### config.mk
export PLATFORM = ihp-sg13g2
export DESIGN_NAME = v810_exc_seq
export DESIGN_NICKNAME = d
export VERILOG_FILES = /design/src/rtl/v810_pkg.sv /design/src/rtl/v810_exc_seq.sv
export SDC_FILE = /design/constraint.sdc
export NUM_CORES = 1
export LEC_CHECK = 0
export BUFFER_PORTS_ARGS = -buffer_cell sg13g2_buf_2
export CAP_MARGIN = 15
export CORE_ASPECT_RATIO = 1.4
export CORE_UTILIZATION = 35
export CTS_CLUSTER_SIZE = 6
export DETAILED_ROUTE_END_ITERATION = 12
export PLACE_DENSITY_LB_ADDON = 0.25
export SETUP_SLACK_MARGIN = 0.1
export SLEW_MARGIN = 40
export SYNTH_ARGS = -nofsm -noshare
export SYNTH_HDL_FRONTEND = slang
export SYNTH_SLANG_ARGS = --single-unit
export TNS_END_PERCENT = 100
### constraint.sdc
create_clock -name CLK -period 4.5 [get_ports CLK]
set_input_delay 1.35 -clock CLK [delete_from_list [all_inputs] [get_ports CLK]]
set_output_delay 1.35 -clock CLK [all_outputs]
set_load 0.01 [all_outputs]
### src/rtl/v810_pkg.sv
// v810_pkg: shared types, system-register indices and PSW/SR helpers for the exception sequencer
//   psw_t       - V810 PSW layout (i[19:16], np[15], ep[14], ae[13], id[12], flags[9:0])
//   exc_mode_t  - entry flavour chosen in DECIDE
//   seq_state_t - sequencer states
//   psw_entry   - PSW value written on entry for a given mode
//   sr_write    - system-register write (index + data) for one step of an entry sequence
package v810_pkg;

    typedef struct packed {
        logic [11:0] rsv_hi;
        logic [3:0]  i;
        logic        np;
        logic        ep;
        logic        ae;
        logic        id;
        logic [1:0]  rsv_lo;
        logic [9:0]  flags;
    } psw_t;

    localparam logic [4:0]  SR_EIPC   = 5'd0;
    localparam logic [4:0]  SR_EIPSW  = 5'd1;
    localparam logic [4:0]  SR_FEPC   = 5'd2;
    localparam logic [4:0]  SR_FEPSW  = 5'd3;
    localparam logic [4:0]  SR_ECR    = 5'd4;
    localparam logic [4:0]  SR_PSW    = 5'd5;
    localparam logic [15:0] CC_RESET  = 16'hFFF0;
    localparam logic [31:0] PSW_RESET = 32'h0000_8000;

    typedef enum logic [1:0] {EI, FE, RST, FATAL} exc_mode_t;

    typedef enum logic [2:0] {
        S_IDLE,
        S_ACK,
        S_DECIDE,
        S_WRITE,
        S_VEC,
        S_DUMP,
        S_HALT
    } seq_state_t;

    typedef struct packed {
        logic [4:0]  addr;
        logic [31:0] data;
    } sr_wr_t;

    function automatic psw_t psw_entry(psw_t psw, exc_mode_t mode, logic [3:0] iel);
        psw_t p;
        p = psw;
        if (mode == RST) begin
            p = PSW_RESET;
        end else if (mode != FATAL) begin
            p.id = 1'b1;
            p.ae = 1'b0;
            if (mode == FE) begin
                p.np = 1'b1;
            end else begin
                p.ep = 1'b1;
                if (iel != 4'd0) p.i = iel;
            end
        end
        return p;
    endfunction

    // Step k of the common order is PC save, PSW save, ECR, new PSW.
    // A reset entry only performs the last two, so its steps start at slot 2.
    function automatic sr_wr_t sr_write(exc_mode_t mode, logic [1:0] idx, psw_t psw,
                                        logic [31:0] pc, logic [31:0] ecr,
                                        logic [15:0] cc, logic [3:0] iel);
        sr_wr_t w;
        logic [1:0] k;
        logic fe;
        fe = (mode == FE);
        k = (mode == RST) ? idx + 2'd2 : idx;
        case (k)
            2'd0: begin
                w.addr = fe ? SR_FEPC : SR_EIPC;
                w.data = pc;
            end
            2'd1: begin
                w.addr = fe ? SR_FEPSW : SR_EIPSW;
                w.data = psw;
            end
            2'd2: begin
                w.addr = SR_ECR;
                w.data = (mode == RST) ? {16'h0000, CC_RESET} :
                         fe ? {cc, ecr[15:0]} : {ecr[31:16], cc};
            end
            default: begin
                w.addr = SR_PSW;
                w.data = psw_entry(psw, mode, iel);
            end
        endcase
        return w;
    endfunction

endpackage

### src/rtl/v810_exc_seq.sv
// v810_exc_seq: interrupt/exception entry sequencer (SR saves, new PSW, fetch redirect, fatal dump)
//   CLK, RESn (async, active-low), CE (global enable)
//   PSW, PC, ECR, BOUND        - EU state at the instruction boundary
//   IF / ACK, NP, IEL, CC, HA  - handshake and latched request from v810_inex
//   BUSY                       - EU stall while the sequencer is active
//   SR_WE, SR_ADDR, SR_WD      - one system-register write per cycle
//   REDIR, REDIR_PC, REDIR_ACK - fetch redirect to the handler
//   MEM_REQ, MEM_A, MEM_D, MEM_ACK - fatal-dump writes to FATAL_BASE+0/4/8
//   HALT                       - stopped after a fatal exception until reset
module v810_exc_seq
    import v810_pkg::*;
#(
    parameter logic [31:0] FATAL_BASE = 32'h0000_0000
) (
    input  logic        CLK,
    input  logic        RESn,
    input  logic        CE,
    input  psw_t        PSW,
    input  logic [31:0] PC,
    input  logic [31:0] ECR,
    input  logic        BOUND,
    input  logic        IF,
    input  logic        NP,
    input  logic [3:0]  IEL,
    input  logic [15:0] CC,
    input  logic [31:0] HA,
    output logic        ACK,
    output logic        BUSY,
    output logic        SR_WE,
    output logic [4:0]  SR_ADDR,
    output logic [31:0] SR_WD,
    output logic        REDIR,
    output logic [31:0] REDIR_PC,
    input  logic        REDIR_ACK,
    output logic        MEM_REQ,
    output logic [31:0] MEM_A,
    output logic [31:0] MEM_D,
    input  logic        MEM_ACK,
    output logic        HALT
);

    seq_state_t  state, state_d;
    logic [1:0]  idx, idx_d, last_idx;
    exc_mode_t   mode_q, mode_sel, mode_s;
    logic [31:0] psw_q, psw_s, pc_q, pc_s, ecr_q, ecr_s, ha_q, ha_s;
    logic [15:0] cc_q, cc_s;
    logic [3:0]  iel_q, iel_s;
    logic        decide;
    sr_wr_t      wr;
    logic        ack_d, busy_d, sr_we_d, redir_d, mem_req_d, halt_d;
    logic [4:0]  sr_addr_d;
    logic [31:0] sr_wd_d, redir_pc_d, mem_a_d, mem_d_d;

    // The first write/dump word is launched from DECIDE, in the same cycle the
    // request is captured, so that cycle reads the live inputs instead of the holding registers.
    assign decide   = (state == S_DECIDE);
    assign mode_sel = (CC == CC_RESET) ? RST : PSW.np ? FATAL : NP ? FE : EI;
    assign mode_s   = decide ? mode_sel : mode_q;
    assign psw_s    = decide ? PSW : psw_q;
    assign pc_s     = decide ? PC : pc_q;
    assign ecr_s    = decide ? ECR : ecr_q;
    assign ha_s     = decide ? HA : ha_q;
    assign cc_s     = decide ? CC : cc_q;
    assign iel_s    = decide ? IEL : iel_q;
    assign last_idx = (mode_s == RST) ? 2'd1 : 2'd3;

    always_comb begin
        state_d = state;
        idx_d   = idx;
        case (state)
            S_IDLE:   state_d = (IF && BOUND) ? S_ACK : S_IDLE;
            S_ACK:    state_d = S_DECIDE;
            S_DECIDE: begin
                state_d = (mode_s == FATAL) ? S_DUMP : S_WRITE;
                idx_d   = 2'd0;
            end
            S_WRITE: begin
                state_d = (idx == last_idx) ? S_VEC : S_WRITE;
                idx_d   = idx + 2'd1;
            end
            S_VEC:    state_d = REDIR_ACK ? S_IDLE : S_VEC;
            S_DUMP: begin
                if (MEM_ACK) begin
                    state_d = (idx == 2'd2) ? S_HALT : S_DUMP;
                    idx_d   = idx + 2'd1;
                end
            end
            S_HALT:   state_d = S_HALT;
            default:  state_d = S_IDLE;
        endcase
        wr         = sr_write(mode_s, idx_d, psw_s, pc_s, ecr_s, cc_s, iel_s);
        ack_d      = (state_d == S_ACK);
        busy_d     = (state_d != S_IDLE);
        sr_we_d    = (state_d == S_WRITE);
        sr_addr_d  = sr_we_d ? wr.addr : 5'd0;
        sr_wd_d    = sr_we_d ? wr.data : 32'd0;
        redir_d    = (state_d == S_VEC);
        redir_pc_d = redir_d ? ha_s : 32'd0;
        mem_req_d  = (state_d == S_DUMP);
        mem_a_d    = mem_req_d ? FATAL_BASE + {28'd0, idx_d, 2'b00} : 32'd0;
        mem_d_d    = !mem_req_d ? 32'd0 :
                     (idx_d == 2'd0) ? {16'hFFFF, cc_s} :
                     (idx_d == 2'd1) ? psw_s : pc_s;
        halt_d     = (state_d == S_HALT);
    end

    always_ff @(posedge CLK or negedge RESn) begin
        if (!RESn) begin
            state    <= S_IDLE;
            idx      <= 2'd0;
            mode_q   <= EI;
            psw_q    <= '0;
            pc_q     <= '0;
            ecr_q    <= '0;
            ha_q     <= '0;
            cc_q     <= '0;
            iel_q    <= '0;
            ACK      <= 1'b0;
            BUSY     <= 1'b0;
            SR_WE    <= 1'b0;
            SR_ADDR  <= '0;
            SR_WD    <= '0;
            REDIR    <= 1'b0;
            REDIR_PC <= '0;
            MEM_REQ  <= 1'b0;
            MEM_A    <= '0;
            MEM_D    <= '0;
            HALT     <= 1'b0;
        end else if (CE) begin
            state <= state_d;
            idx   <= idx_d;
            if (decide) begin
                mode_q <= mode_sel;
                psw_q  <= PSW;
                pc_q   <= PC;
                ecr_q  <= ECR;
                ha_q   <= HA;
                cc_q   <= CC;
                iel_q  <= IEL;
            end
            ACK      <= ack_d;
            BUSY     <= busy_d;
            SR_WE    <= sr_we_d;
            SR_ADDR  <= sr_addr_d;
            SR_WD    <= sr_wd_d;
            REDIR    <= redir_d;
            REDIR_PC <= redir_pc_d;
            MEM_REQ  <= mem_req_d;
            MEM_A    <= mem_a_d;
            MEM_D    <= mem_d_d;
            HALT     <= halt_d;
        end
    end

endmodule

==> summary.md, run 1 <==
| Metric | Value |
|---|---|
| Seq/Total Area, Yosys | `0.5212` |
| Gate power share | `0.321` |
| Initial antenna violation count | `0` |
| Routed WL per cell | `36.44 um` |
| Post-Synthesis Cell Area | `0.02463 sq mm` |
| Worst EP required | `4650 ps` |
| Fin crit share | `0.6866` |
| Seq cells post-synth | `262` |
| P_leak | `2679 nW` |
| CTS sink cnt | `262` |
| Worst-Skew Late Latency | `280 ps` |
| Post-cts sizing count | `0` |
| FF-to-FF Start | `state[0]$_DFFE_PN0P_` |
| Clock buffer depth | `3` |
| Power density cells | `367.0 mW/mm^2` |
| Slew Viols, Final | `0` |
| CP Capture Type | `flop` |
| Worst clock skew | `5.841 ps` |
| Switching power total | `3.014 mW` |
| Int Power | `7.910 mW` |
| Sw frac | `0.2758` |
| Yosys warning total | `1` |
| VDD IR-drop max | `0.008091 V` |
| Worst R2R End | `SR_WD[26]$_DFFE_PN0P_` |
| First-pass GRT wire length | `89780 um` |
| Final RePlAce weighted congestion | `0.5549` |
| Fin crit period | `3090 ps` |
| Synth top area cells | `dfrbpq_1 (52%), mux2_1 (18%), o21ai_1 (4.8%), a21oi_1 (3.1%), nand2_1 (2.9%)` |
| Rel. slew slack | `0.7848` |
| # setup viols final | `0` |
| Worst EP arrival | `3240 ps` |
| Routed vias | `11100` |
| Die area | `0.09042 sq mm` |
| Initial DRC count | `723` |
| WL final | `61540 um` |
| Hold Path End | `MEM_D[27]$_DFFE_PN0P_` |
| Most common cell in the netlist | `dfrbpq_1` |
| Grt Metal2 use | `0.2155` |
| Antenna diodes | `0` |
| Num tapcells | `0` |
| DP HPWL | `49900 um` |
| Starting density of the core | `0.3552` |
| Die X | `259.2 um` |
| Most common flop cell mapped by yosys | `dfrbpq_1` |
| Post-route ant nets | `0` |
| Setup TNS | `0 ps` |
| All-layer global routing usage | `0.08769` |
| Hold Fails Final Rpt | `0` |
| Mean Syn Cell Area | `18.76 sq um` |
| Worst Max-Slew Pin Slew | `539.7 ps` |
| Post CTS Setup Buffer Count | `0` |
| Total Power | `10.93 mW` |
| Area of the multi-input gates | `0.01020 sq mm` |
| Layer carrying the most global-route usage | `Metal2` |
| R2R depth | `10` |
| Vias in the first global route | `11750` |
| CTS tree | `built` |
| Achievable Freq | `0.3236 GHz` |
| Area leader, netlist | `dfrbpq_1` |
| Number of max-cap violations | `0` |
| Share of cells above drive strength 1 | `0.1972` |
| Row count | `82` |
| H-tree depth | `3` |
| Top cell type's share of synthesized area | `0.5212` |
| Metal3 Use GR | `0.1399` |
| Vias/cell | `6.571` |
| # hold bufs at CTS | `0` |
| Num CTS Buffers | `53` |
| Synth cell types | `34` |
| Max-fanout violation count | `0` |
| Iteration count of the initial detailed-routing pass | `4` |
| Synth Instances | `1313` |
| Post-route DRC | `0` |
| Worst setup SP type | `input pin` |
| Synth cell count leaders | `dfrbpq_1 (262), mux2_1 (240), o21ai_1 (130), nand2_1 (98), buf_1 (90)` |
| Port buffer count | `262` |
| Worst hold-check path type | `flop to flop` |
| Largest fanout on the critical path | `8` |
| Fillers | `4112` |
| R2R Setup Slk | `2150 ps` |
| Largest net degree at the start of global routing | `9` |
| Die Height | `348.9 um` |
| Metal4 Use GR | `0.001729` |
| Status | `completed` |
| Area Growth Syn to Fin | `20.90%` |
| # IOs | `295` |
| Sequential power share | `0.437` |
| Core area | `0.06933 sq mm` |
| Hold depth | `2` |
| Clock power frac | `0.242` |
| Nets | `1842` |
| Clk pin slew, worst setup/hold paths | `20 ps` |
| Crit Path Class | `input pin to flop` |
| Unrepaired setup endpoints after global routing | `no` |
| Root Buffer | `buf_16` |
| Hold path start | `MEM_D[27]$_DFFE_PN0P_` |
| Reg area | `0.01284 sq mm` |
| Total gr overflow | `0` |
[worst max-delay path, stage by stage]
cell	delay, ps
buf_2	70
nand4_1	330
nor3_1	210
a21oi_1	160
a22oi_1	110
nand2b_1	210
nand2_1	240
buf_1	230
buf_1	220
o21ai_1	100
[layout by cell type, fill, tap and decap left out, drive strengths merged, types with 3 or more instances in the layout]
master	instances
nand2	99
nor2b	8
nor4	7
nor2	42
dfrbpq	262
nand3	45
nand4	3
nand2b	24
buf	487
nand3b	4
o21ai	130
tielo	32
a221oi	17
and2	30
a21oi	86
mux4	8
inv	57
mux2	240
a21o	9
nor3	6
or2	24
a22oi	64
[how the worst max path moves through the flow]
stage                 from                    end  slack (ps)  cells after the start
floorplan            CC[3]  SR_WD[25]$_DFFE_PN0P_        1900                     11
global placement    CC[11]   MEM_A[2]$_DFFE_PN0P_        1150                     10
detailed placement  CC[11]   MEM_D[7]$_DFFE_PN0P_        1100                     10
CTS                 CC[11]   MEM_D[9]$_DFFE_PN0P_        1430                     10
global route        CC[11]   MEM_D[8]$_DFFE_PN0P_        1250                     10
finish              CC[11]   MEM_D[5]$_DFFE_PN0P_        1410                     10
[power by group through the flow]
| stage | clock [mW] | sequential [mW] | combinational [mW] |
|---|---|---|---|
| after global routing | 2.75 | 4.86 | 3.84 |
| after CTS | 2.66 | 4.79 | 3.51 |
| final | 2.64 | 4.78 | 3.51 |
| after detailed placement | 0 | 4.80 | 3.49 |
| after floorplan | 0 | 4.71 | 2.61 |
| after global placement | 0 | 4.79 | 3.46 |
[per-stage QoR]
stage	instances	setup slack, ps	hold slack (ps)	utilization	cell area (sq um)
final	1689	1410	287.2	0.4294	29770
after global routing	1689	1252	300.1	0.4294	29770
after CTS	1689	1433	288.8	0.4294	29770
after detailed placement	1631	1096	281.0	0.3921	27180
after global placement	1631	1154	275.0	0.3921	27180
after floorplan	1344	1898	273.7	-	24850
[flip-flops by register name, indices dropped and copies added (netlist names), 3 cells and up]
register,flops
cc_q,16
REDIR_PC,32
psw_q,32
iel_q,4
SR_WD,32
ha_q,32
MEM_D,32
pc_q,32
state,3
SR_ADDR,3
ecr_q,32
[per-layer routing]
layer	wire, um	share of wire
Metal5	0	0
Metal3	27900	0.45
Metal2	32090	0.52
Metal4	1557	0.025
[area by class of cell]
cell class | instances | area share
Multi-Input combinational cell | 851 | 0.3425
Timing Repair Buffer | 430 | 0.1213
Clock inverter | 1 | 0.0002438
Tie cell | 32 | 0.007800
Inverter | 56 | 0.01024
Sequential cell | 262 | 0.4311
Clock buffer | 57 | 0.08684
[cells by family (layout without fill, tap and decap cells)]
group / count (synthesis) / in the layout / synth area share
and+or+nand+nor: 295 / 295 / 0.1009
muxes: 248 / 248 / 0.1892
AOI/OAI and AO/OA: 306 / 306 / 0.1227
buffers and inverters: 199 / 544 / 0.06447
DFF: 262 / 262 / 0.5212
xor gates and xnor gates: 2 / 2 / 0.001179
other: 1 / 32 / 0.0002947
(Power assumes the default switching activity.)
==> inputs of run 2 (changes only) <==
==> constraint.sdc (replaced) <==
create_clock -name CLK -period 2.95 [get_ports CLK]
set_input_delay 0.885 -clock CLK [delete_from_list [all_inputs] [get_ports CLK]]
set_output_delay 0.885 -clock CLK [all_outputs]
set_load 0.01 [all_outputs]
==> summary.md, run 2 (synthesized netlist as in run 1, its figures left out) <==
| Metric | Value |
|---|---|
| Post-DP Area | `0.02742 sq mm` |
| Worst R2R End | `SR_WD[9]$_DFFE_PN0P_` |
| Crit Path Class | `input pin to flop` |
| Routed WL per cell | `36.74 um` |
| Root Buffer | `buf_16` |
| Starting density of the core | `0.3552` |
| First-pass GRT wire length | `90540 um` |
| Total gr overflow | `0` |
| Largest fanout on the critical path | `8` |
| Iteration count of the initial detailed-routing pass | `5` |
| Clock buffer depth | `3` |
| Number of max-cap violations | `0` |
| Slew Viols, Final | `0` |
| Metal2 WL | `32050 um` |
| CP Capture Type | `flop` |
| WL final | `62860 um` |
| VDD IR-drop max | `0.009205 V` |
| Final RePlAce weighted congestion | `0.5440` |
| # IOs | `295` |
| CTS sink cnt | `262` |
| Post-route ant nets | `0` |
| Power density cells | `558.4 mW/mm^2` |
| Hold Fails Final Rpt | `0` |
| Hold depth | `2` |
| Largest net degree at the start of global routing | `9` |
| Fillers | `4212` |
| Post-route DRC | `0` |
| All-layer global routing usage | `0.08876` |
| Metal3 WL | `28690 um` |
| Antenna diodes | `0` |
| Worst EP required | `3090 ps` |
| Worst-Skew Late Latency | `280 ps` |
| Port buffer count | `262` |
| Worst hold-check path type | `flop to flop` |
| Setup TNS | `0 ps` |
| Die Height | `348.9 um` |
| Cell area after layout | `0.03002 sq mm` |
| Initial DRC count | `816` |
| # hold bufs at CTS | `0` |
| Worst setup SP type | `input pin` |
| # setup viols final | `0` |
| Num tapcells | `0` |
| Row count | `82` |
| Status | `completed` |
| Routed vias | `11290` |
| Fin crit period | `2413 ps` |
| Clk pin slew, worst setup/hold paths | `20 ps` |
| Post CTS Setup Buffer Count | `0` |
| Hold Path End | `REDIR_PC[6]$_DFFE_PN0P_` |
| Achievable Freq | `0.4145 GHz` |
| Die area | `0.09042 sq mm` |
| DP HPWL | `51250 um` |
| FF-to-FF Start | `state[0]$_DFFE_PN0P_` |
| Rel. slew slack | `0.7601` |
| R2R depth | `9` |
| Worst EP arrival | `2550 ps` |
| H-tree depth | `3` |
| Core area | `0.06933 sq mm` |
| Vias in the first global route | `11820` |
| Die X | `259.2 um` |
| CTS tree | `built` |
| Fin crit share | `0.8179` |
| Most frequent cells in the layout | `buf_2 (274), dfrbpq_1 (262), mux2_1 (240), buf_1 (171), o21ai_1 (130)` |
| Hold Worst Slack | `287.7 ps` |
| Area Growth Syn to Fin | `21.89%` |
| Most common cell after layout, fill and taps aside | `buf_2` |
| Reg area | `0.01284 sq mm` |
| Hold path start | `REDIR_PC[6]$_DFFE_PN0P_` |
| Nets | `1864` |
| P_leak | `2650 nW` |
| Max-fanout violation count | `0` |
| Num CTS Buffers | `53` |
| R2R Setup Slk | `750 ps` |
| Area of the multi-input gates | `0.01020 sq mm` |
| Unrepaired setup endpoints after global routing | `no` |
| Initial antenna violation count | `0` |
| Worst Max-Slew Pin Slew | `601.5 ps` |
| DR WL Metal4 | `2096 um` |
| Worst clock skew | `8.444 ps` |
| Post-cts sizing count | `0` |
| Vias/cell | `6.596` |
| Share of cells above drive strength 1 | `0.2022` |
| Core Util, Final | `0.4330` |
## run 2: cell types whose count changed in the layout (fill, tap and decap cells not counted)
cell,change
buf_4,+3
buf_8,+3
buf_2,+7
buf_1,+9
## run 2: per-stage QoR
stage                     setup WS (ps)  std cells  total power [mW]
after floorplan                   813.4       1344             11.16
after global placement            338.7       1653             12.70
after detailed placement          276.6       1653             12.73
after CTS                         605.2       1711             16.80
after global routing              403.0       1711             17.55
final                             537.3       1711             16.76
## run 2: power by group
group	switching [mW]	internal, mW
registers	0.562	6.73
clock network	1.23	2.80
logic	2.85	2.57
## run 2: final cells by class
class / count / share of cell area
Clock inverter: 1 / 0.0002418
Tie cell: 32 / 0.007737
Inverter: 56 / 0.01015
Clock buffer: 57 / 0.08613
Sequential cell: 262 / 0.4276
Timing Repair Buffer: 452 / 0.1284
Multi-Input combinational cell: 851 / 0.3397
## run 2: how the worst max path moves through the flow
stage	end	slack, ps	startpoint
2_1_floorplan	SR_WD[25]$_DFFE_PN0P_	810	CC[3]
3_3_place_gp	SR_WD[5]$_DFFE_PN0P_	340	CC[11]
4_1_cts	SR_WD[9]$_DFFE_PN0P_	610	CC[10]
6_report	SR_WD[9]$_DFFE_PN0P_	540	CC[10]
5_1_grt	SR_WD[9]$_DFFE_PN0P_	400	CC[10]
3_5_place_dp	SR_WD[5]$_DFFE_PN0P_	280	CC[10]
## run 2: routing by layer
metal,up-vias,global-route usage,part of all wire
Metal1,5587,-,-
Metal5,-,0,0.00030
Metal2,5408,0.2138,0.51
Metal3,289,0.1452,0.46
Metal4,2,0.001683,0.033
## run 2: worst max-delay path, stage by stage
cell and delay (ps):
buf_2 70, nand4_1 330, or2_1 230, nor3_1 130, o21ai_1 200, a21oi_1 280, buf_1 230, a22oi_1 110
a22oi_1 100
